## config.mk

```make
export PLATFORM = ihp-sg13g2
export DESIGN_NAME = mips_multicycle_control
export DESIGN_NICKNAME = d
export VERILOG_FILES = /design/src/rtl/mips_mc_pkg.sv /design/src/rtl/mips_multicycle_control_wait_timer.sv /design/src/rtl/mips_multicycle_control.sv
export SDC_FILE = /design/constraint.sdc
export NUM_CORES = 1
export LEC_CHECK = 0
export ABC_CLOCK_PERIOD_IN_PS = 2100
export BUFFER_PORTS_ARGS = -buffer_cell sg13g2_buf_2
export CAP_MARGIN = 30
export CORE_ASPECT_RATIO = 0.6
export CORE_MARGIN = 17
export CORE_UTILIZATION = 30
export DETAILED_ROUTE_END_ITERATION = 6
export HOLD_SLACK_MARGIN = 0.1
export SLEW_MARGIN = 20
export SYNTH_ARGS = -nofsm -noshare
export SYNTH_HDL_FRONTEND = slang
export SYNTH_SLANG_ARGS = --single-unit
export TNS_END_PERCENT = 1
```

## constraint.sdc

```tcl
create_clock -name clk -period 2.1 [get_ports clk]
set_clock_uncertainty 0.15 [all_clocks]
set_input_delay 0.42 -clock clk [delete_from_list [all_inputs] [get_ports clk]]
set_output_delay 0.42 -clock clk [all_outputs]
set_load 0.005 [all_outputs]
```

## src/rtl/mips_mc_pkg.sv

```systemverilog
// Shared definitions for the multicycle MIPS control unit.
// Holds the state encoding, opcode/funct constants, the datapath select
// encodings and a helper that decodes the state-dependent control word.
package mips_mc_pkg;

    typedef enum logic [3:0] {
        StIdle     = 4'd0,
        StFetch    = 4'd1,
        StDecode   = 4'd2,
        StMemAddr  = 4'd3,
        StMemRead  = 4'd4,
        StMemWb    = 4'd5,
        StMemWrite = 4'd6,
        StRExec    = 4'd7,
        StRWb      = 4'd8,
        StIExec    = 4'd9,
        StIWb      = 4'd10,
        StBranch   = 4'd11,
        StJump     = 4'd12,
        StJal      = 4'd13,
        StJr       = 4'd14,
        StFault    = 4'd15
    } state_e;

    // Opcodes (instruction bits [31:26]) and funct codes (bits [5:0]).
    localparam logic [5:0] OpRtype = 6'h00;
    localparam logic [5:0] OpJ     = 6'h02;
    localparam logic [5:0] OpJal   = 6'h03;
    localparam logic [5:0] OpBeq   = 6'h04;
    localparam logic [5:0] OpBne   = 6'h05;
    localparam logic [5:0] OpAddi  = 6'h08;
    localparam logic [5:0] OpAndi  = 6'h0C;
    localparam logic [5:0] OpOri   = 6'h0D;
    localparam logic [5:0] OpLui   = 6'h0F;
    localparam logic [5:0] OpLw    = 6'h23;
    localparam logic [5:0] OpSw    = 6'h2B;
    localparam logic [5:0] FunctJr = 6'h08;

    // ALUControl operation select.
    localparam logic [2:0] AluAdd   = 3'b000;
    localparam logic [2:0] AluSub   = 3'b001;
    localparam logic [2:0] AluFunct = 3'b010;
    localparam logic [2:0] AluOr    = 3'b011;
    localparam logic [2:0] AluAnd   = 3'b100;
    localparam logic [2:0] AluLui   = 3'b101;

    // Next-PC select.
    localparam logic [1:0] PcAlu    = 2'd0;
    localparam logic [1:0] PcAluOut = 2'd1;
    localparam logic [1:0] PcJump   = 2'd2;
    localparam logic [1:0] PcRs     = 2'd3;

    // ALU B operand select.
    localparam logic [1:0] SrcBRt      = 2'd0;
    localparam logic [1:0] SrcBFour    = 2'd1;
    localparam logic [1:0] SrcBImm     = 2'd2;
    localparam logic [1:0] SrcBImmSh2  = 2'd3;

    // Write-register select.
    localparam logic [1:0] DstRt = 2'd0;
    localparam logic [1:0] DstRd = 2'd1;
    localparam logic [1:0] DstRa = 2'd2;

    // Write-data select.
    localparam logic [1:0] WbAlu = 2'd0;
    localparam logic [1:0] WbMdr = 2'd1;
    localparam logic [1:0] WbPc  = 2'd2;

    // Registered control word. fetch_en, br_eq and br_ne are not outputs
    // themselves: they mark where ir_write/pc_write must be qualified by
    // mem_ready or zero in the same cycle.
    typedef struct packed {
        logic       mem_req;
        logic       mem_write;
        logic       iord;
        logic       fetch_en;
        logic       pc_write;
        logic       br_eq;
        logic       br_ne;
        logic [1:0] pc_source;
        logic       alu_src_a;
        logic [1:0] alu_src_b;
        logic [2:0] alu_op;
        logic [1:0] reg_dst;
        logic [1:0] mem_to_reg;
        logic       reg_write;
    } ctrl_t;

    // Moore control word for a state; opcode selects the I-type ALU op and
    // the branch sense.
    function automatic ctrl_t ctrl_decode(state_e st, logic [5:0] opcode);
        ctrl_t c;
        c = '0;
        case (st)
            StFetch: begin
                c.mem_req   = 1'b1;
                c.fetch_en  = 1'b1;
                c.alu_src_b = SrcBFour;
            end
            StDecode: c.alu_src_b = SrcBImmSh2;
            StMemAddr: begin
                c.alu_src_a = 1'b1;
                c.alu_src_b = SrcBImm;
            end
            StMemRead: begin
                c.mem_req = 1'b1;
                c.iord    = 1'b1;
            end
            StMemWb: begin
                c.reg_write  = 1'b1;
                c.mem_to_reg = WbMdr;
            end
            StMemWrite: begin
                c.mem_req   = 1'b1;
                c.mem_write = 1'b1;
                c.iord      = 1'b1;
            end
            StRExec: begin
                c.alu_src_a = 1'b1;
                c.alu_op    = AluFunct;
            end
            StRWb: begin
                c.reg_write = 1'b1;
                c.reg_dst   = DstRd;
            end
            StIExec: begin
                c.alu_src_a = 1'b1;
                c.alu_src_b = SrcBImm;
                case (opcode)
                    OpAndi:  c.alu_op = AluAnd;
                    OpOri:   c.alu_op = AluOr;
                    OpLui:   c.alu_op = AluLui;
                    default: c.alu_op = AluAdd;
                endcase
            end
            StIWb: c.reg_write = 1'b1;
            StBranch: begin
                c.alu_src_a = 1'b1;
                c.alu_op    = AluSub;
                c.pc_source = PcAluOut;
                c.br_eq     = (opcode == OpBeq);
                c.br_ne     = (opcode == OpBne);
            end
            StJump: begin
                c.pc_source = PcJump;
                c.pc_write  = 1'b1;
            end
            StJal: begin
                c.pc_source  = PcJump;
                c.pc_write   = 1'b1;
                c.reg_write  = 1'b1;
                c.reg_dst    = DstRa;
                c.mem_to_reg = WbPc;
            end
            StJr: begin
                c.pc_source = PcRs;
                c.pc_write  = 1'b1;
            end
            default: c = '0;
        endcase
        return c;
    endfunction

endpackage

```

## src/rtl/mips_multicycle_control_wait_timer.sv

```systemverilog
// Memory wait counter with timeout compare.
//   clk, reset : clock and asynchronous active-high reset
//   start      : clear the count (entering a memory-request state)
//   busy       : a memory request is outstanding this cycle
//   done       : memory completes the access this cycle
//   expired    : count has reached MEM_TIMEOUT and memory is still not ready
module mips_mc_wait_timer #(
    parameter int unsigned MEM_TIMEOUT = 16,
    parameter int unsigned WAIT_WIDTH  = 8
) (
    input  logic clk,
    input  logic reset,
    input  logic start,
    input  logic busy,
    input  logic done,
    output logic expired
);

    logic [WAIT_WIDTH-1:0] count_q, count_d;

    always_comb begin
        count_d = count_q;
        if (start || done) begin
            count_d = '0;
        end else if (busy) begin
            count_d = count_q + WAIT_WIDTH'(1);
        end
    end

    always_ff @(posedge clk or posedge reset) begin
        if (reset) begin
            count_q <= '0;
        end else begin
            count_q <= count_d;
        end
    end

    // done in the same cycle as the limit wins, so it masks expiry.
    assign expired = (MEM_TIMEOUT != 0) && busy && !done
                     && (count_q == WAIT_WIDTH'(MEM_TIMEOUT));

endmodule

```

## src/rtl/mips_multicycle_control.sv

```systemverilog
// Multicycle MIPS control unit.
// Sequences fetch/decode/execute/memory/writeback so one memory port and one
// ALU are shared, with a req/ready memory handshake, access timeout, illegal
// opcode trapping and a retired-instruction counter.
//   Inputs : clk, reset, opcode/funct from the IR, ALU zero, mem_ready.
//   Outputs: memory request (mem_req, mem_write, iord), IR/PC enables,
//            datapath selects (pc_source, alu_src_a/b, alu_op, reg_dst,
//            mem_to_reg), reg_write, sticky fault, instr_retired, state_dbg.
module mips_multicycle_control
    import mips_mc_pkg::*;
#(
    parameter int unsigned MEM_TIMEOUT = 16,
    parameter int unsigned CNT_WIDTH   = 32,
    parameter int unsigned WAIT_WIDTH  = 8
) (
    input  logic                 clk,
    input  logic                 reset,
    input  logic [5:0]           opcode,
    input  logic [5:0]           funct,
    input  logic                 zero,
    input  logic                 mem_ready,
    output logic                 mem_req,
    output logic                 mem_write,
    output logic                 iord,
    output logic                 ir_write,
    output logic                 pc_write,
    output logic [1:0]           pc_source,
    output logic                 alu_src_a,
    output logic [1:0]           alu_src_b,
    output logic [2:0]           alu_op,
    output logic [1:0]           reg_dst,
    output logic [1:0]           mem_to_reg,
    output logic                 reg_write,
    output logic                 fault,
    output logic [CNT_WIDTH-1:0] instr_retired,
    output logic [3:0]           state_dbg
);

    state_e                state_q, state_d;
    ctrl_t                 ctrl_q, ctrl_d;
    logic                  fault_q, fault_d;
    logic [CNT_WIDTH-1:0]  retired_q, retired_d;
    logic                  retire;
    logic                  timer_start;
    logic                  expired;

    mips_mc_wait_timer #(
        .MEM_TIMEOUT (MEM_TIMEOUT),
        .WAIT_WIDTH  (WAIT_WIDTH)
    ) u_wait_timer (
        .clk     (clk),
        .reset   (reset),
        .start   (timer_start),
        .busy    (ctrl_q.mem_req),
        .done    (mem_ready),
        .expired (expired)
    );

    always_comb begin
        state_d = state_q;
        retire  = 1'b0;
        case (state_q)
            StIdle:  state_d = StFetch;
            StFetch: begin
                if (mem_ready) begin
                    state_d = StDecode;
                end else if (expired) begin
                    state_d = StFault;
                end
            end
            StDecode: begin
                case (opcode)
                    OpLw, OpSw:                     state_d = StMemAddr;
                    OpRtype:                        state_d = (funct == FunctJr) ? StJr : StRExec;
                    OpAddi, OpAndi, OpOri, OpLui:   state_d = StIExec;
                    OpBeq, OpBne:                   state_d = StBranch;
                    OpJ:                            state_d = StJump;
                    OpJal:                          state_d = StJal;
                    default:                        state_d = StFault;
                endcase
            end
            StMemAddr: state_d = (opcode == OpSw) ? StMemWrite : StMemRead;
            StMemRead: begin
                if (mem_ready) begin
                    state_d = StMemWb;
                end else if (expired) begin
                    state_d = StFault;
                end
            end
            StMemWrite: begin
                if (mem_ready) begin
                    state_d = StFetch;
                    retire  = 1'b1;
                end else if (expired) begin
                    state_d = StFault;
                end
            end
            StRExec: state_d = StRWb;
            StIExec: state_d = StIWb;
            StMemWb, StRWb, StIWb, StBranch, StJump, StJal, StJr: begin
                state_d = StFetch;
                retire  = 1'b1;
            end
            StFault: state_d = StFault;
            default: state_d = StFault;
        endcase

        fault_d     = (state_d == StFault);
        // Control word for the coming state, registered so it is glitch-free
        // and cleared asynchronously by reset.
        ctrl_d      = ctrl_decode(state_d, opcode);
        retired_d   = retired_q + CNT_WIDTH'(retire);
        timer_start = (state_d != state_q)
                      && (state_d inside {StFetch, StMemRead, StMemWrite});
    end

    always_ff @(posedge clk or posedge reset) begin
        if (reset) begin
            state_q   <= StIdle;
            ctrl_q    <= '0;
            fault_q   <= 1'b0;
            retired_q <= '0;
        end else begin
            state_q   <= state_d;
            ctrl_q    <= ctrl_d;
            fault_q   <= fault_d;
            retired_q <= retired_d;
        end
    end

    assign mem_req       = ctrl_q.mem_req;
    assign mem_write     = ctrl_q.mem_write;
    assign iord          = ctrl_q.iord;
    assign ir_write      = ctrl_q.fetch_en & mem_ready;
    assign pc_write      = ctrl_q.pc_write
                           | (ctrl_q.fetch_en & mem_ready)
                           | (ctrl_q.br_eq & zero)
                           | (ctrl_q.br_ne & ~zero);
    assign pc_source     = ctrl_q.pc_source;
    assign alu_src_a     = ctrl_q.alu_src_a;
    assign alu_src_b     = ctrl_q.alu_src_b;
    assign alu_op        = ctrl_q.alu_op;
    assign reg_dst       = ctrl_q.reg_dst;
    assign mem_to_reg    = ctrl_q.mem_to_reg;
    assign reg_write     = ctrl_q.reg_write;
    assign fault         = fault_q;
    assign instr_retired = retired_q;
    assign state_dbg     = state_q;

endmodule

```

## ihp-sg13g2_excerpts/config.mk

```make
# Excerpt of ihp-sg13g2/config.mk
# The design's config.mk overrides what is set with ?=.
export DONT_USE_CELLS += \
sg13g2_lgcp_1 \
sg13g2_sighold \
sg13g2_slgcp_1 \
sg13g2_dfrbp_2
export IO_PLACER_V ?= Metal2
export IO_PLACER_H ?= Metal3
export MIN_ROUTING_LAYER    ?= Metal2
export MAX_ROUTING_LAYER    ?= Metal5
```

## ihp-sg13g2_excerpts/tech.lef

```lef
# Excerpt of ihp-sg13g2/lef/sg13g2_tech.lef
LAYER Metal2
  TYPE ROUTING ;
  DIRECTION VERTICAL ;
  PITCH 0.48 ;
  WIDTH 0.20 ;
END Metal2
LAYER Metal3
  TYPE ROUTING ;
  DIRECTION HORIZONTAL ;
  PITCH 0.42 ;
  WIDTH 0.20 ;
END Metal3
LAYER Metal4
  TYPE ROUTING ;
  DIRECTION VERTICAL ;
  PITCH 0.48 ;
  WIDTH 0.20 ;
END Metal4
LAYER Metal5
  TYPE ROUTING ;
  DIRECTION HORIZONTAL ;
  PITCH 0.42 ;
  WIDTH 0.20 ;
END Metal5
# Excerpt of ihp-sg13g2/lef/sg13g2_stdcell.lef
SITE CoreSite
  CLASS CORE ;
  SIZE 0.48 BY 3.78 ;
END CoreSite
```

## ihp-sg13g2_excerpts/setRC.tcl

```tcl
# Excerpt of ihp-sg13g2/setRC.tcl
# Resistance in kohm and capacitance in pF, per um of wire. Final timing uses extracted values instead.
set_layer_rc -layer Metal2 -resistance 2.53519E-03 -capacitance 1.69121E-04
set_layer_rc -layer Metal3 -resistance 1.54329E-03 -capacitance 1.82832E-04
set_layer_rc -layer Metal4 -resistance 6.31424E-04 -capacitance 1.66454E-04
set_layer_rc -layer Metal5 -resistance 6.84051E-04 -capacitance 8.57431E-05
set_wire_rc -signal -resistance 2.07259E-03 -capacitance 1.73072E-04
set_wire_rc -clock -resistance 2.48603E-03 -capacitance 1.44812E-04
```

## ihp-sg13g2_excerpts/cells.lib

```liberty
/* Parts of the Liberty data used for synthesis and timing (excerpt, values as in the source). It
   holds, for a selection of cell families, the type with the most total area after synthesis of run
   1. It also covers part of the worst setup path after layout of run 1. Some of that path's arcs
   have their delay table, with only the index points near the path's slews and loads. Where several
   tables fit an arc's edges, the slowest sets its delay; tables that set no delay on this path are
   left out. Other cells, attributes and tables are omitted. */
/* ihp-sg13g2/lib/sg13g2_stdcell_typ_1p20V_25C.lib */
library (sg13g2_stdcell_typ_1p20V_25C) {
  delay_model : table_lookup;
  capacitive_load_unit (1,pf);
  leakage_power_unit : "1pW";
  time_unit : "1ns";
  voltage_unit : "1V";
  input_threshold_pct_fall : 50;
  input_threshold_pct_rise : 50;
  nom_temperature : 25;
  nom_voltage : 1.2;
  output_threshold_pct_fall : 50;
  output_threshold_pct_rise : 50;
  slew_lower_threshold_pct_fall : 20;
  slew_lower_threshold_pct_rise : 20;
  slew_upper_threshold_pct_fall : 80;
  slew_upper_threshold_pct_rise : 80;
  operating_conditions (sg13g2_stdcell_typ_1p20V_25C) {
    process : 1;
    temperature : 25;
    voltage : 1.2;
  }
  lu_table_template (TIMING_DELAY_7x7ds1) {
    variable_1 : input_net_transition;
    variable_2 : total_output_net_capacitance;
  }
  cell (sg13g2_a221oi_1) {
    area : 14.5152;
    pin (Y) {
      direction : "output";
      function : "!((A1*A2)+(B1*B2)+C1)";
      max_capacitance : 0.3;
      timing () {
        related_pin : "A2";
        timing_sense : negative_unate;
        timing_type : combinational;
        when : "(A1 * !B1 * !B2 * !C1)";
        cell_fall (TIMING_DELAY_7x7ds1) {
          index_1 ("0.0966, 0.174");
          index_2 ("0.001, 0.0234");
          values ( \
            "0.0883934, 0.192661", \
            "0.112074, 0.226075" \
          );
        }
      }
    }
    pin (A1) {
      direction : "input";
      capacitance : 0.00296655;
    }
    pin (A2) {
      direction : "input";
      capacitance : 0.00300247;
    }
    pin (B1) {
      direction : "input";
      capacitance : 0.00292453;
    }
    pin (B2) {
      direction : "input";
      capacitance : 0.00302059;
    }
    pin (C1) {
      direction : "input";
      capacitance : 0.0028559;
    }
  }
  cell (sg13g2_buf_1) {
    area : 7.2576;
    pin (X) {
      direction : "output";
      function : "A";
      max_capacitance : 0.3;
      timing () {
        related_pin : "A";
        timing_sense : positive_unate;
        timing_type : combinational;
        cell_fall (TIMING_DELAY_7x7ds1) {
          index_1 ("0.0186, 0.0966, 0.174");
          index_2 ("0.001, 0.0234, 0.039, 0.0648");
          values ( \
            "0.0526983, 0.107891, 0.142774, 0.200168", \
            "0.0854813, 0.142136, 0.177085, 0.234525", \
            "0.105421, 0.163464, 0.198522, 0.256115" \
          );
        }
      }
    }
    pin (A) {
      direction : "input";
      capacitance : 0.00226339;
    }
  }
  cell (sg13g2_dfrbpq_1) {
    area : 48.9888;
    cell_leakage_power : 510.516;
    pin (Q) {
      direction : "output";
      function : "IQ";
      max_capacitance : 0.3;
    }
    pin (CLK) {
      direction : "input";
      capacitance : 0.00276968;
    }
    pin (D) {
      direction : "input";
      capacitance : 0.00141962;
    }
    pin (RESET_B) {
      direction : "input";
      capacitance : 0.00508666;
    }
    ff (IQ,IQN) {
      clear : "RESET_B'";
      clocked_on : "CLK";
      next_state : "D";
    }
  }
  cell (sg13g2_mux2_1) {
    area : 18.144;
    pin (X) {
      direction : "output";
      function : "(!S*A0)+(S*A1)";
      max_capacitance : 0.3;
      timing () {
        related_pin : "S";
        timing_sense : negative_unate;
        timing_type : combinational;
        when : "(A0 * !A1)";
        cell_rise (TIMING_DELAY_7x7ds1) {
          index_1 ("0.0966, 0.174, 0.3294");
          index_2 ("0.001, 0.0234, 0.039");
          values ( \
            "0.148863, 0.218209, 0.261906", \
            "0.169573, 0.238893, 0.282511", \
            "0.198968, 0.268352, 0.312032" \
          );
        }
      }
    }
    pin (A0) {
      direction : "input";
      capacitance : 0.00278055;
    }
    pin (A1) {
      direction : "input";
      capacitance : 0.00288461;
    }
    pin (S) {
      direction : "input";
      capacitance : 0.00505031;
    }
  }
  cell (sg13g2_nand2_1) {
    area : 7.2576;
    cell_leakage_power : 81.2456;
    pin (Y) {
      direction : "output";
      function : "!(A*B)";
      max_capacitance : 0.3;
    }
    pin (A) {
      direction : "input";
      capacitance : 0.00288593;
    }
    pin (B) {
      direction : "input";
      capacitance : 0.00297812;
    }
  }
  cell (sg13g2_nand4_1) {
    area : 10.8864;
    pin (Y) {
      direction : "output";
      function : "!(A*B*C*D)";
      max_capacitance : 0.3;
      timing () {
        related_pin : "C";
        timing_sense : negative_unate;
        timing_type : combinational;
        cell_fall (TIMING_DELAY_7x7ds1) {
          index_1 ("0.0966, 0.174");
          index_2 ("0.001, 0.0234, 0.039");
          values ( \
            "0.10484, 0.287102, 0.410026", \
            "0.122763, 0.31317, 0.436788" \
          );
        }
      }
    }
    pin (A) {
      direction : "input";
      capacitance : 0.00287103;
    }
    pin (B) {
      direction : "input";
      capacitance : 0.00301034;
    }
    pin (C) {
      direction : "input";
      capacitance : 0.00302907;
    }
    pin (D) {
      direction : "input";
      capacitance : 0.00299934;
    }
  }
  cell (sg13g2_nor2_1) {
    area : 7.2576;
    cell_leakage_power : 82.9235;
    pin (Y) {
      direction : "output";
      function : "!(A+B)";
      max_capacitance : 0.3;
    }
    pin (A) {
      direction : "input";
      capacitance : 0.00304068;
    }
    pin (B) {
      direction : "input";
      capacitance : 0.00291906;
    }
  }
  cell (sg13g2_nor4_2) {
    area : 21.7728;
    pin (Y) {
      direction : "output";
      function : "!(A+B+C+D)";
      max_capacitance : 0.6;
      timing () {
        related_pin : "B";
        timing_sense : negative_unate;
        timing_type : combinational;
        cell_rise (TIMING_DELAY_7x7ds1) {
          index_1 ("0.0186, 0.0966, 0.174");
          index_2 ("0.001, 0.0468");
          values ( \
            "0.106402, 0.381209", \
            "0.131772, 0.407908", \
            "0.148284, 0.429142" \
          );
        }
      }
    }
    pin (A) {
      direction : "input";
      capacitance : 0.00575888;
    }
    pin (B) {
      direction : "input";
      capacitance : 0.00571716;
    }
    pin (C) {
      direction : "input";
      capacitance : 0.00567206;
    }
    pin (D) {
      direction : "input";
      capacitance : 0.00553397;
    }
  }
  cell (sg13g2_o21ai_1) {
    area : 9.072;
    pin (Y) {
      direction : "output";
      function : "!((A1+A2)*B1)";
      max_capacitance : 0.3;
      timing () {
        related_pin : "A2";
        timing_sense : negative_unate;
        timing_type : combinational;
        cell_rise (TIMING_DELAY_7x7ds1) {
          index_1 ("0.0966, 0.174");
          index_2 ("0.001, 0.0234");
          values ( \
            "0.0878974, 0.251992", \
            "0.108542, 0.286795" \
          );
        }
      }
    }
    pin (A1) {
      direction : "input";
      capacitance : 0.00337155;
    }
    pin (A2) {
      direction : "input";
      capacitance : 0.0033406;
    }
    pin (B1) {
      direction : "input";
      capacitance : 0.00320963;
    }
  }
  cell (sg13g2_xnor2_1) {
    area : 14.5152;
    cell_leakage_power : 194.767;
    pin (Y) {
      direction : "output";
      function : "!(A^B)";
      max_capacitance : 0.3;
    }
    pin (A) {
      direction : "input";
      capacitance : 0.00562179;
    }
    pin (B) {
      direction : "input";
      capacitance : 0.00508831;
    }
  }
}
```

Yosys cells after proc, flatten, opt, wreduce, memory -nomap -nowiden
Index checks and enable logic that the tools add are counted.

Register bits after elaboration: 65. Input port bits: 16. Word-level logic and storage cells: 117.

Add/subtract/negate cells: 2. Eq/ne operators: 43. Muxes and demuxes: 26. Bitwise logic cells: 7. Reductions and logical operators: 21.

Operators by type and width (count): 4-bit equality test, second input constant (16); 4-bit one-hot mux with 9 select lines (1); 32-bit by 1-bit adder with 32-bit output (1); 4-bit by 3-bit equality test with 1-bit output, second input constant (8); 6-bit by 4-bit equality test with 1-bit output, second input constant (5); 4-bit one-hot mux with 6 select lines (1); 4-bit 2-to-1 mux (5); 3-bit one-hot mux with 3 select lines (2); 4-bit by 2-bit equality test with 1-bit output, second input constant (4); 8-bit 2-to-1 mux (2); 6-bit by 2-bit equality test with 1-bit output, second input constant (2); 6-bit by 3-bit equality test with 1-bit output, second input constant (2); 6-bit equality test, second input constant (2); 2-bit one-hot mux with 3 select lines (2); 4-bit OR reduction (3); 2-bit OR reduction (5); 8-bit by 1-bit adder with 8-bit output, second input constant (1); 4-bit by 1-bit equality test with 1-bit output, second input constant (2); 8-bit by 5-bit equality test with 1-bit output, second input constant (1); 1-bit 2-to-1 mux (8); 2-bit one-hot mux with 2 select lines (2); 8-bit OR reduction (1); 7-bit OR reduction (1); 6-bit logical NOT (1); other kinds (13) (21).

Depth between registers and ports, before layout
Gate-level depths: netlist of run 1.

Word-level depth: 11. Depth in mapped cells: 10.

By module
A second synthesis of run 1 with hierarchy kept.

Cell total of the unflattened synthesis: 334. Area, all modules: 5847.8 um^2.

Modules (own cells, without submodules): mips_multicycle_control (times used 1, cells each 290, area an instance 5102.1 um^2); mips_mc_wait_timer (times used 1, cells each 44, area an instance 745.7 um^2).

Least setup slack after synthesis of run 1
OpenSTA, ideal clock, no wires.

Kind: input to register. Start point: in opcode[1]. End point: reg ctrl_q, in the netlist alu_op[2]. Library setup time: 0.139 ns. Arrival time: 1.554 ns. Data required time: 1.811 ns. Slack: 0.258 ns. Cell stages on the path: 10. Cells stage by stage: buf_8 -> nor2b_1 -> a21oi_1 -> a21o_1 -> a221oi_1 -> and2_1 -> buf_2 -> inv_4 -> or2_1 -> nor4_1.

RTL lines: start, declared (line mips_multicycle_control.sv:18) `input logic [5:0] opcode,`; end signal, assigned (line mips_multicycle_control.sv:125) `ctrl_q <= ctrl_d;`; end, declared (line mips_multicycle_control.sv:40) `ctrl_t ctrl_q, ctrl_d;`.

Worst setup path after layout of run 1
Start point: reg u_wait_timer.count_q[0]. End point: reg u_wait_timer.count_q[3].

Longest elaborated chain between the ends: 10. Elaborated cells between the ends (all ways): 18. Classes of those cells: add/sub: 1; eq/ne: 5; mux: 7; reduce/logical: 5.

Ends and longest elaborated chain: start, declared (line mips_multicycle_control_wait_timer.sv:19) `logic [WAIT_WIDTH-1:0] count_q, count_d;`; start signal, assigned (line mips_multicycle_control_wait_timer.sv:34) `count_q <= count_d;`; 8-bit by 5-bit equality test with 1-bit output (line mips_multicycle_control_wait_timer.sv:40) `&& (count_q == WAIT_WIDTH'(MEM_TIMEOUT));`; 1-bit logical AND (line mips_multicycle_control_wait_timer.sv:40); 4-bit 2-to-1 mux (line mips_multicycle_control.sv:67, mips_multicycle_control.sv:86, mips_multicycle_control.sv:94); 4-bit 2-to-1 mux (on tied branches) (line mips_multicycle_control.sv:65, mips_multicycle_control.sv:84, mips_multicycle_control.sv:91); 4-bit one-hot mux with 9 select lines (line mips_multicycle_control.sv:62) `case (state_q)`; 4-bit by 1-bit equality test with 1-bit output or 4-bit by 3-bit equality test with 1-bit output (tied branches) (line mips_multicycle_control.sv:114) `&& (state_d inside {StFetch, StMemRead, StMemWrite});`; 3-bit nonzero test (line mips_multicycle_control.sv:114); 1-bit logical AND (line mips_multicycle_control.sv:114); 1-bit logical OR (line mips_multicycle_control_wait_timer.sv:23) `if (start || done) begin`; 8-bit 2-to-1 mux or 2-bit nonzero test (tied branches).

Parallel ways exist; a longest one is shown, timed or not. The select of a mux whose other input is x is not followed. A chain may end at the register's enable or synchronous reset.

Cells and area after synthesis of run 1, for the excerpt's cell types
Cells by type: dfrbpq_1 (count 63, area 3086.3 um^2); xnor2_1 (count 30, area 435.5 um^2); nand2_1 (count 27, area 196.0 um^2); nor2_1 (count 26, area 188.7 um^2); buf_1 (count 15, area 108.9 um^2); a221oi_1 (count 7, area 101.6 um^2); nand4_1 (count 9, area 98.0 um^2); mux2_1 (count 5, area 90.7 um^2); o21ai_1 (count 6, area 54.4 um^2); nor4_2 (count 2, area 43.5 um^2); other types (24) (count 148, area 1460.5 um^2); total (count 338, area 5864.1 um^2).

Worst setup path after layout of run 1, arc by arc
Extracted parasitics: loads include the wires, and delays are computed at the effective capacitance, not at the whole load.

Kind: register to register. Launch clock arrival: 0.2893 ns.

Arcs: dfrbpq_1 (arc CLK -> Q, transitions rise -> fall, input wire delay 0.0000 ns, slew at the input 0.0260 ns, load capacitance 0.0221 pF, arc delay 0.2092 ns); nor4_2 (arc B -> Y, transitions fall -> rise, input wire delay 0.0004 ns, slew at the input 0.0754 ns, load capacitance 0.0044 pF, arc delay 0.1452 ns); nand4_1 (arc C -> Y, transitions rise -> fall, input wire delay 0.0000 ns, slew at the input 0.1032 ns, load capacitance 0.0093 pF, arc delay 0.1742 ns); buf_1 (arc A -> X, transitions fall -> fall, input wire delay 0.0002 ns, slew at the input 0.1366 ns, load capacitance 0.0368 pF, arc delay 0.1824 ns); o21ai_1 (arc A2 -> Y, transitions fall -> rise, input wire delay 0.0013 ns, slew at the input 0.1200 ns, load capacitance 0.0114 pF, arc delay 0.1723 ns); a221oi_1 (arc A2 -> Y, transitions rise -> fall, input wire delay 0.0001 ns, slew at the input 0.1517 ns, load capacitance 0.0110 pF, arc delay 0.1550 ns); mux2_1 (arc S -> X, transitions fall -> rise, input wire delay 0.0003 ns, slew at the input 0.1231 ns, load capacitance 0.0101 pF, arc delay 0.1841 ns); nand3b_1 (arc C -> Y, transitions rise -> fall, input wire delay 0.0002 ns, slew at the input 0.0575 ns, load capacitance 0.0043 pF, arc delay 0.0931 ns); buf_1 (arc A -> X, transitions fall -> fall, input wire delay 0.0000 ns, slew at the input 0.0673 ns, load capacitance 0.0468 pF, arc delay 0.1806 ns); a21oi_1 (arc A1 -> Y, transitions fall -> rise, input wire delay 0.0014 ns, slew at the input 0.1495 ns, load capacitance 0.0041 pF, arc delay 0.1027 ns).

Arrival time: 1.8921 ns. Data required time: 2.1127 ns. Slack: 0.2206 ns.

==> results of run 1 <==
-- Yosys cell counts --
cell / n
inv_4: 3
nor4_1: 4
and4_1: 2
nand3b_1: 2
nor2_2: 1
or2_1: 5
a21o_1: 5
nand2_1: 27
a22oi_1: 2
a21oi_2: 2
or4_1: 2
o21ai_1: 6
buf_1: 15
and2_1: 10
xor2_1: 12
nand2b_1: 15
mux2_1: 5
nand4_1: 9
xnor2_1: 30
a221oi_1: 7
buf_8: 1
nand3_1: 16
nor3_1: 14
nor2b_2: 1
and3_1: 3
a21oi_1: 17
nor4_2: 2
or3_1: 2
buf_2: 4
buf_4: 1
dfrbpq_1: 63
nor2_1: 26
nor2b_1: 6
inv_1: 18
-- final timing paths --
kind,startpoint,to,slack [ns],cells after the start
max reg2reg,u_wait_timer.count_q[0],u_wait_timer.count_q[3],0.22,9
max in group asynchronous,reset,instr_retired[1],1.07,4
min reg2reg,instr_retired[31],instr_retired[31],0.13,1
min in group asynchronous,reset,u_wait_timer.count_q[2],0.39,3
min,instr_retired[31],instr_retired[31],0.13,1
max,u_wait_timer.count_q[0],u_wait_timer.count_q[3],0.22,9
-- kinds of logic (layout without fill, tap and decap cells) --
kind of cell    after synthesis  after routing  synth area share
simple gates                147            147             0.228
flops                        63             63             0.526
xor+xnor                     42             42             0.104
buf+inv                      42            142            0.0535
compound gates               39             39            0.0724
mux                           5              5            0.0155
-- power groups by stage --
stage / Sequential [W] / Combinational, W / Clock (W)
final: 0.00202 / 0.00105 / 0.00156
after global routing: 0.00204 / 0.00116 / 0.00165
after CTS: 0.00202 / 0.00105 / 0.00160
after detailed placement: 0.00203 / 0.00104 / 0
after global placement: 0.00204 / 0.00102 / 0
after floorplan: 0.00199 / 0.000686 / 0
-- metal layers --
| metal | part of all wire | vias to the layer above | GRT usage |
|---|---|---|---|
| Metal2 | 0.51 | 1186 | 0.125 |
| Metal5 | 0 | - | 0 |
| Metal4 | 0.022 | 0 | 0 |
| Metal1 | - | 1381 | - |
| Metal3 | 0.47 | 39 | 0.0913 |
-- through the flow --
step | util | worst slack (ns) | cells | total power, W | hold WS, ns
floorplan | - | 0.218 | 338 | 0.00268 | 0.118
global placement | 0.344 | 0.130 | 419 | 0.00306 | 0.127
detailed placement | 0.344 | 0.0413 | 419 | 0.00308 | 0.126
CTS | 0.384 | 0.141 | 437 | 0.00467 | 0.134
global route | 0.384 | 0.0597 | 438 | 0.00485 | 0.151
finish | 0.384 | 0.221 | 438 | 0.00463 | 0.134
-- layout make-up --
cell class / instances / area, sq um
Timing Repair Buffer: 103 / 882
Multi-Input combinational cell: 233 / 2460
Inverter: 21 / 131
Clock inverter: 1 / 5.44
Fill cell: 1206 / 11700
Clock buffer: 17 / 749
Sequential cell: 63 / 3090
-- timing repair --
action | 4_1_cts | 5_1_grt
endpoints found under the setup margin | 0 | 8
endpoints found under the hold margin | 0 | 0
setup buffers | 0 | 1
==> metrics.txt, run 1 <==
Slowest-stage cell, CP dfrbpq_1; Max-Cap Viols 0; pwr dens about 630 nW/um^2; GPL Wtd Cong around 0.52; WL Metal2 5850 um; outcome complete, but fails checks; H-Tree Depth 4; DRT iter0 DRCs 196; WL/cell 26.3 um; Setup violations, final 0; worst-margin pin slew 0.272 ns; cell breakdown of the critical path nor4_2 > nand4_1 > buf_1 > o21ai_1 > a221oi_1 > mux2_1 > nand3b_1 > buf_1 > a21oi_1; CTS clk-pin slew, worst paths ~0.030 ns; Mapped Nets around 350; ratio of cells with drive above 1 in the final layout 0.221; Final min period roughly 1.9 ns; Die Area between 30,000 and 40,000 sq um; die outline width about 210 um; port bufs 70; final WL between 10,000 and 15,000 um; via/cell ratio roughly 6; CP top delay family compound AO/OA/AOI/OAI gates; worst skew pair latency ~0.29 ns; Hold WC Path Type flip-flop to flip-flop; final hold vios 0; Rel. slew slack 0.891; failing checks max-fanout violations; I/O pin total ~70; Die Y ~140 um; CP max FO 8; vias in the first global route around 2,800; largest stage delay on the critical path ~0.21 ns; max-fanout violation count 1; sequential share of the synthesized area 0.526; Post-DP Area ~6600 sq um; Total GRT Usage 0.0531; Synth area leader dfrbpq_1; Yosys cell types 34; combinational fraction of design power 0.226; most frequent cells in the layout buf_2 (70), dfrbpq_1 (63), buf_1 (32); cell mode on critical path buf_1; crit path DAT around 1.9 ns; clock share of power 0.338; fmax between 500 and 600 MHz; number of flip-flops in the largest register 32; hold buffer count at cts 0; CP Buf/Inv Count 2; largest cells by area after synthesis dfrbpq_1 (53%), xnor2_1 (7.4%), nand2_1 (3.3%); cell area after synthesis 5860 sq um; core area 19,100 sq um; routed length on Metal3 5430 um; n_diodes 0; setup TNS 0 ns; # rows 28; most common cell after layout, fill and taps aside buf_2; fin crit share 0.895; Area Growth Syn to Fin 24.8%; Worst EP required 2.11 ns; switching pwr roughly 0.0011 W; crit path kind flip-flop to flip-flop; Leak just under 800 nW; RSZ-0062 raised after global routing false; Startpoint Class flip-flop; number of antenna violations at the first check in global routing 0; grt ovf 0; Slew Limit Fails 0; root buf cell buf_8; Post-DP HPWL between 9000 and 10,000 um; DR pass1 iterations 4; CTS Buffer Depth 2; FF+latch count, synth 63; first-pass GRT wire length between 15,000 and 20,000 um; Sw Share 0.244; Initial Util 0.308; DRC Markers 0; Design Area, Final 7320 sq um; clk sinks between 60 and 70; Routed Antenna Nets 0; Yosys warning count 1; Flop pwr share 0.436; number of gates resized after CTS 0; Mapped Avg Cell Area ~17 sq um; Pint 0.00349 W; Metal4 WL roughly 250 um; nets between 400 and 500; VDD IR max between 15 and 20 mV; CTS tree built; Syn Inst Count 338; vias post-DR between 2,000 and 3,000; post-synth top area share 0.526; Tapcells 0; largest net degree at the start of global routing 17; CTS buffer count 17; CP endpoint kind flip-flop
No activity file was read; power rests on OpenSTA's default activity.
==> run 2: changes to the inputs <==
Settings changed: BUFFER_PORTS_ARGS -buffer_cell sg13g2_buf_2 to -buffer_cell sg13g2_buf_4.
==> run 2 against run 1 <==
  * The run still ends with max-fanout violations unresolved
  * Critical path depth shrank 1
  * Sequential cell count is the same
  * Fmax shrank 1.6%
  * Clock-buffer cell count is the same
  * Worst setup slack lost 0.031 ns
  * Non-clock buffer count shrank 2
  * Final cell count shrank 0.46%
  * Design area grew 5.2%
  * Via count shrank 2.5%
  * Power grew 2.5%
==> metrics.txt, run 2 (synthesis gave the netlist of run 1 again) <==
RSZ-0062 raised after global routing false; fin crit share 0.910; hold buffer count at cts 0; first-pass GRT wire length between 15,000 and 20,000 um; outcome complete, but fails checks; Die Area ~31,000 sq um; clk sinks between 60 and 70; Startpoint Class flip-flop; Total GRT Usage 0.0527; switching pwr roughly 0.0011 W; post-CTS setup buffers 0; DRC Markers 0; Area Growth Syn to Fin 31.2%; largest stage delay on the critical path 0.31 ns; cell breakdown of the critical path nor4_2 > nand4_1 > o21ai_1 > a221oi_1 > mux2_1 > nand3b_1 > buf_1 > a21oi_1; failing checks max-fanout violations; vias in the first global route 2,787; largest net degree at the start of global routing 17; top layer in use Metal4; n_diodes 0; die outline width between 200 and 250 um; final hold vios 0; GPL Wtd Cong approximately 0.53; clock share of power 0.332; crit path DAT roughly 1.9 ns; CP Buf/Inv Count 1; Setup crit end u_wait_timer.count_q[0]; CTS tree built; via/cell ratio 5.83; worst-margin pin slew 0.311 ns; I/O pin total between 70 and 80; WL/cell between 20 and 30 um; Tapcells 0; nets about 450; CTS Buffer Depth 2; filler instances approximately 1,200; root buf cell buf_8; r2r setup slk between 0.15 and 0.2 ns; pwr dens roughly 600 nW/um^2; CP startpoint u_wait_timer.count_q[0]; DRT iter0 DRCs roughly 170; CP endpoint kind flip-flop; CTS clk-pin slew, worst paths roughly 0.030 ns; combinational fraction of design power 0.244; CTS buffer count 17; most frequent cells in the layout buf_4 (70), dfrbpq_1 (63), xnor2_1 (30); Die Y 142 um; Hold WC Path Type flip-flop to flip-flop; Core Util, Final 0.404; Levels on crit path 8; non-filler instance count after layout about 440; Placed Cells ~420; number of flip-flops in the largest register 32; Max-Cap Viols 0; CP max FO 8; Crit Reg-Reg Startpoint u_wait_timer.count_q[0]; WL Metal2 slightly below 6000 um; number of gates resized after CTS 0; Final min period approximately 1.9 ns; Slew Limit Fails 0; Hold WS 0.135 ns; Sw Share 0.241; r2r endpoint u_wait_timer.count_q[0]; ratio of cells with drive above 1 in the final layout 0.225; Worst EP required 2.11 ns; crit path kind flip-flop to flip-flop; Metal4 WL approximately 78 um; Setup violations, final 0; routed length on Metal3 about 5300 um; max-fanout violation count 1; Slowest-stage cell, CP nand4_1; most common cell after layout, fill and taps aside buf_4; Rel. slew slack 0.876; Final Power ~0.0047 W; final WL between 10,000 and 15,000 um; grt ovf 0; # rows 28; port bufs 70; CP top delay family simple AND/OR/NAND/NOR gates; DR pass1 iterations 4; core area 19,100 sq um; number of antenna violations at the first check in global routing 0; Pint around 0.0036 W; Post-DP HPWL 9020 um; Flop pwr share 0.424; vias post-DR roughly 2,500; Initial Util 0.308; Leak a little under 800 nW; Worst Reg2Reg Path Length in Cells 8; fmax between 500 and 600 MHz; H-Tree Depth 4; VDD IR max about 5.4 mV; setup TNS 0 ns; Routed Antenna Nets 0; worst skew pair latency roughly 0.29 ns
==> run 2: final cells by class <==
cell class / count / area [sq um] / share of cell area
flip-flops and latches: 63 / 3090 / 0.401
repair buffers: 101 / 1260 / 0.164
inverters: 21 / 131 / 0.0170
clock buffers: 17 / 749 / 0.0974
multi-input cells: 233 / 2460 / 0.320
clock inverters: 1 / 5.44 / 0.000707
==> run 2: metrics by stage <==
step | area, sq um | setup slack [ns]
after global placement | 6940 | 0.149
after CTS | 7690 | 0.221
after floorplan | 5860 | 0.218
final | 7690 | 0.190
after detailed placement | 6940 | 0.0547
after global routing | 7690 | 0.00563
==> run 2: power by group through the flow <==
stage / logic (W) / clock network (W) / registers (W)
4_1_cts: 0.00116 / 0.00160 / 0.00202
3_5_place_dp: 0.00116 / 0 / 0.00203
5_1_grt: 0.00128 / 0.00165 / 0.00204
3_3_place_gp: 0.00114 / 0 / 0.00203
2_1_floorplan: 0.000686 / 0 / 0.00199
6_report: 0.00116 / 0.00157 / 0.00201
==> run 2: layer usage <==
layer | vias up | GRT usage
Metal4 | 0 | 0
Metal2 | 1136 | 0.127
Metal5 | - | 0
Metal3 | 25 | 0.0885
Metal1 | 1379 | -
==> run 2: worst min path at each step <==
stage	from	endpoint	slack, ns	cells past startpoint
6_report	instr_retired[31]	instr_retired[31]	0.13	1
5_1_grt	opcode[0]	ctrl_q[14]	0.15	2
4_1_cts	instr_retired[31]	instr_retired[31]	0.14	1
3_5_place_dp	instr_retired[31]	instr_retired[31]	0.13	1
3_3_place_gp	instr_retired[31]	instr_retired[31]	0.13	1
2_1_floorplan	instr_retired[31]	instr_retired[31]	0.12	1
==> run 2: worst register-to-register path, stage by stage, from the launching register on <==
cell and delay [ns]:
dfrbpq_1 0.20, nor4_2 0.15, nand4_1 0.31, o21ai_1 0.28, a221oi_1 0.15, mux2_1 0.17, nand3b_1 0.09, buf_1 0.18
a21oi_1 0.10
==> run 3: changes to the inputs <==
Settings changed: CTS_CLUSTER_DIAMETER set to 100, RECOVER_POWER set to 25.
==> run 3 against run 2 <==
  * The flow still finishes with violations (max-fanout violations)
  * Non-clock buffer count unchanged
  * Via count increased by 0.39%
  * Sequential cell count unchanged
  * Utilization about the same
  * Global-route usage unchanged
  * Routed wire length about the same
  * Die area unchanged
  * Combinational power about the same
  * Critical path type unchanged
  * Largest power group unchanged
==> metrics.txt, run 3 (synthesis gave the netlist of run 1 again) <==
VDD IR max 5.39 mV; Routed Antenna Nets 0; setup ws final between 0.15 and 0.2 ns; most frequent cells in the layout buf_4 (69), dfrbpq_1 (63), xnor2_1 (30), buf_1 (30), nand2_1 (27); switching pwr 0.00114 W; pwr dens approximately 620 nW/um^2; Hold Path End instr_retired[31]; Final Power approximately 0.0047 W; Die Area between 30,000 and 40,000 sq um; Tapcells 0; CP endpoint kind flip-flop; Slowest-stage cell, CP nand4_1; grt ovf 0; Worst EP required around 2.1 ns; failing checks max-fanout violations; vias post-DR ~2,600; Worst Reg2Reg Path Length in Cells 8; CTS Buffer Depth 2; first-pass GRT wire length approximately 18,000 um; Levels on crit path 8; final hold vios 0; Max-Cap Viols 0; Die Y around 140 um; DRT iter0 DRCs ~180; Rel. slew slack 0.878; crit path kind flip-flop to flip-flop; n_diodes 0; Final min period approximately 1.9 ns; clk sinks 63; number of gates resized after CTS 0; max-fanout violation count 1; Pint around 0.0036 W; r2r setup slk between 0.15 and 0.2 ns; hold depth 1; RSZ-0062 raised after global routing false; number of flip-flops in the largest register 32; worst skew pair latency roughly 0.29 ns; outcome complete, but fails checks; setup TNS 0 ns; hold buffer count at cts 0; die outline width about 210 um; CP top delay family simple AND/OR/NAND/NOR gates; combinational fraction of design power 0.244; Leak slightly below 800 nW; Setup violations, final 0; Post-DP HPWL approximately 9000 um; Place WS 0.0547 ns; DR pass1 iterations 4; Crit Reg-Reg Startpoint u_wait_timer.count_q[0]; root buf cell buf_8; WL/cell around 26 um; Sw Share 0.241; multi-input logic area about 2500 sq um; H-Tree Depth 4; Slew Limit Fails 0; # rows 28; Flop pwr share 0.425; Hold WC Path Type flip-flop to flip-flop; Initial Util 0.308; largest stage delay on the critical path approximately 0.30 ns; worst-margin pin slew just over 0.3 ns; via/cell ratio 5.85; post-CTS setup buffers 0; cell breakdown of the critical path nor4_2 > nand4_1 > o21ai_1 > a221oi_1 > mux2_1 > nand3b_1 > buf_1 > a21oi_1; nets 453; clock share of power 0.331; Total GRT Usage 0.0527; final WL 11,200 um; DRC Markers 0; CP Buf/Inv Count 1; Startpoint Class flip-flop; CP max FO 8; fmax ~530 MHz; I/O pin total between 70 and 80; most common cell after layout, fill and taps aside buf_4; GPL Wtd Cong between 0.5 and 0.6; ratio of cells with drive above 1 in the final layout 0.220; Reg area 3090 sq um; number of antenna violations at the first check in global routing 0; crit path DAT 1.92 ns; core area ~19,000 sq um; Area Growth Syn to Fin 31.2%; CTS clk-pin slew, worst paths 0.03 ns; CTS buffer count 17; vias in the first global route ~2,800; CTS tree built; fin crit share 0.906; min-delay src instr_retired[31]; largest net degree at the start of global routing 17; filler instances 1,151; r2r endpoint u_wait_timer.count_q[0]; port bufs 70; Hold WS 0.135 ns
## run 3: changes by cell type in the layout (fill, tap and decap cells not counted)
cell and change:
buf_1 +1, buf_2 -1, buf_4 -1, dlygate4sd2_1 +1
## run 3: how the worst max path moves through the flow
stage,start,to,slack (ns)
finish,u_wait_timer.count_q[0],u_wait_timer.count_q[0],0.20
detailed placement,opcode[1],alu_src_b[0],0.05
CTS,u_wait_timer.count_q[0],u_wait_timer.count_q[0],0.22
global placement,opcode[1],mem_to_reg[1],0.15
global route,u_wait_timer.count_q[0],u_wait_timer.count_q[3],0.006
floorplan,reset,alu_op[0],0.22
## run 3: area by class of cell
cell class / count / share of cell area
flip-flops and latches: 63 / 0.401
inverters: 21 / 0.0170
repair buffers: 101 / 0.163
multi-input cells: 233 / 0.320
clock inverters: 1 / 0.000708
clock buffers: 17 / 0.0974
## run 3: metal layers
layer | routed length (um) | vias to the layer above | global-route usage
Metal4 | 80 | 3 | 0
Metal2 | 5810 | 1143 | 0.127
Metal5 | 12 | - | 0
Metal1 | - | 1377 | -
Metal3 | 5300 | 27 | 0.0885
## run 3: power by group through the flow
stage                     combinational, W  clock, W  sequential [W]
after floorplan                   0.000686         0         0.00199
after detailed placement           0.00116         0         0.00203
after global routing               0.00128   0.00165         0.00204
after global placement             0.00114         0         0.00203
after CTS                          0.00116   0.00160         0.00202
final                              0.00116   0.00157         0.00201
## run 3: stage by stage
stage                     utilization  area (sq um)  std cells
after floorplan                     -          5860        338
after global placement          0.364          6940        418
after detailed placement        0.364          6940        418
after CTS                       0.404          7690        436
after global routing            0.404          7690        436
final                           0.404          7690        436
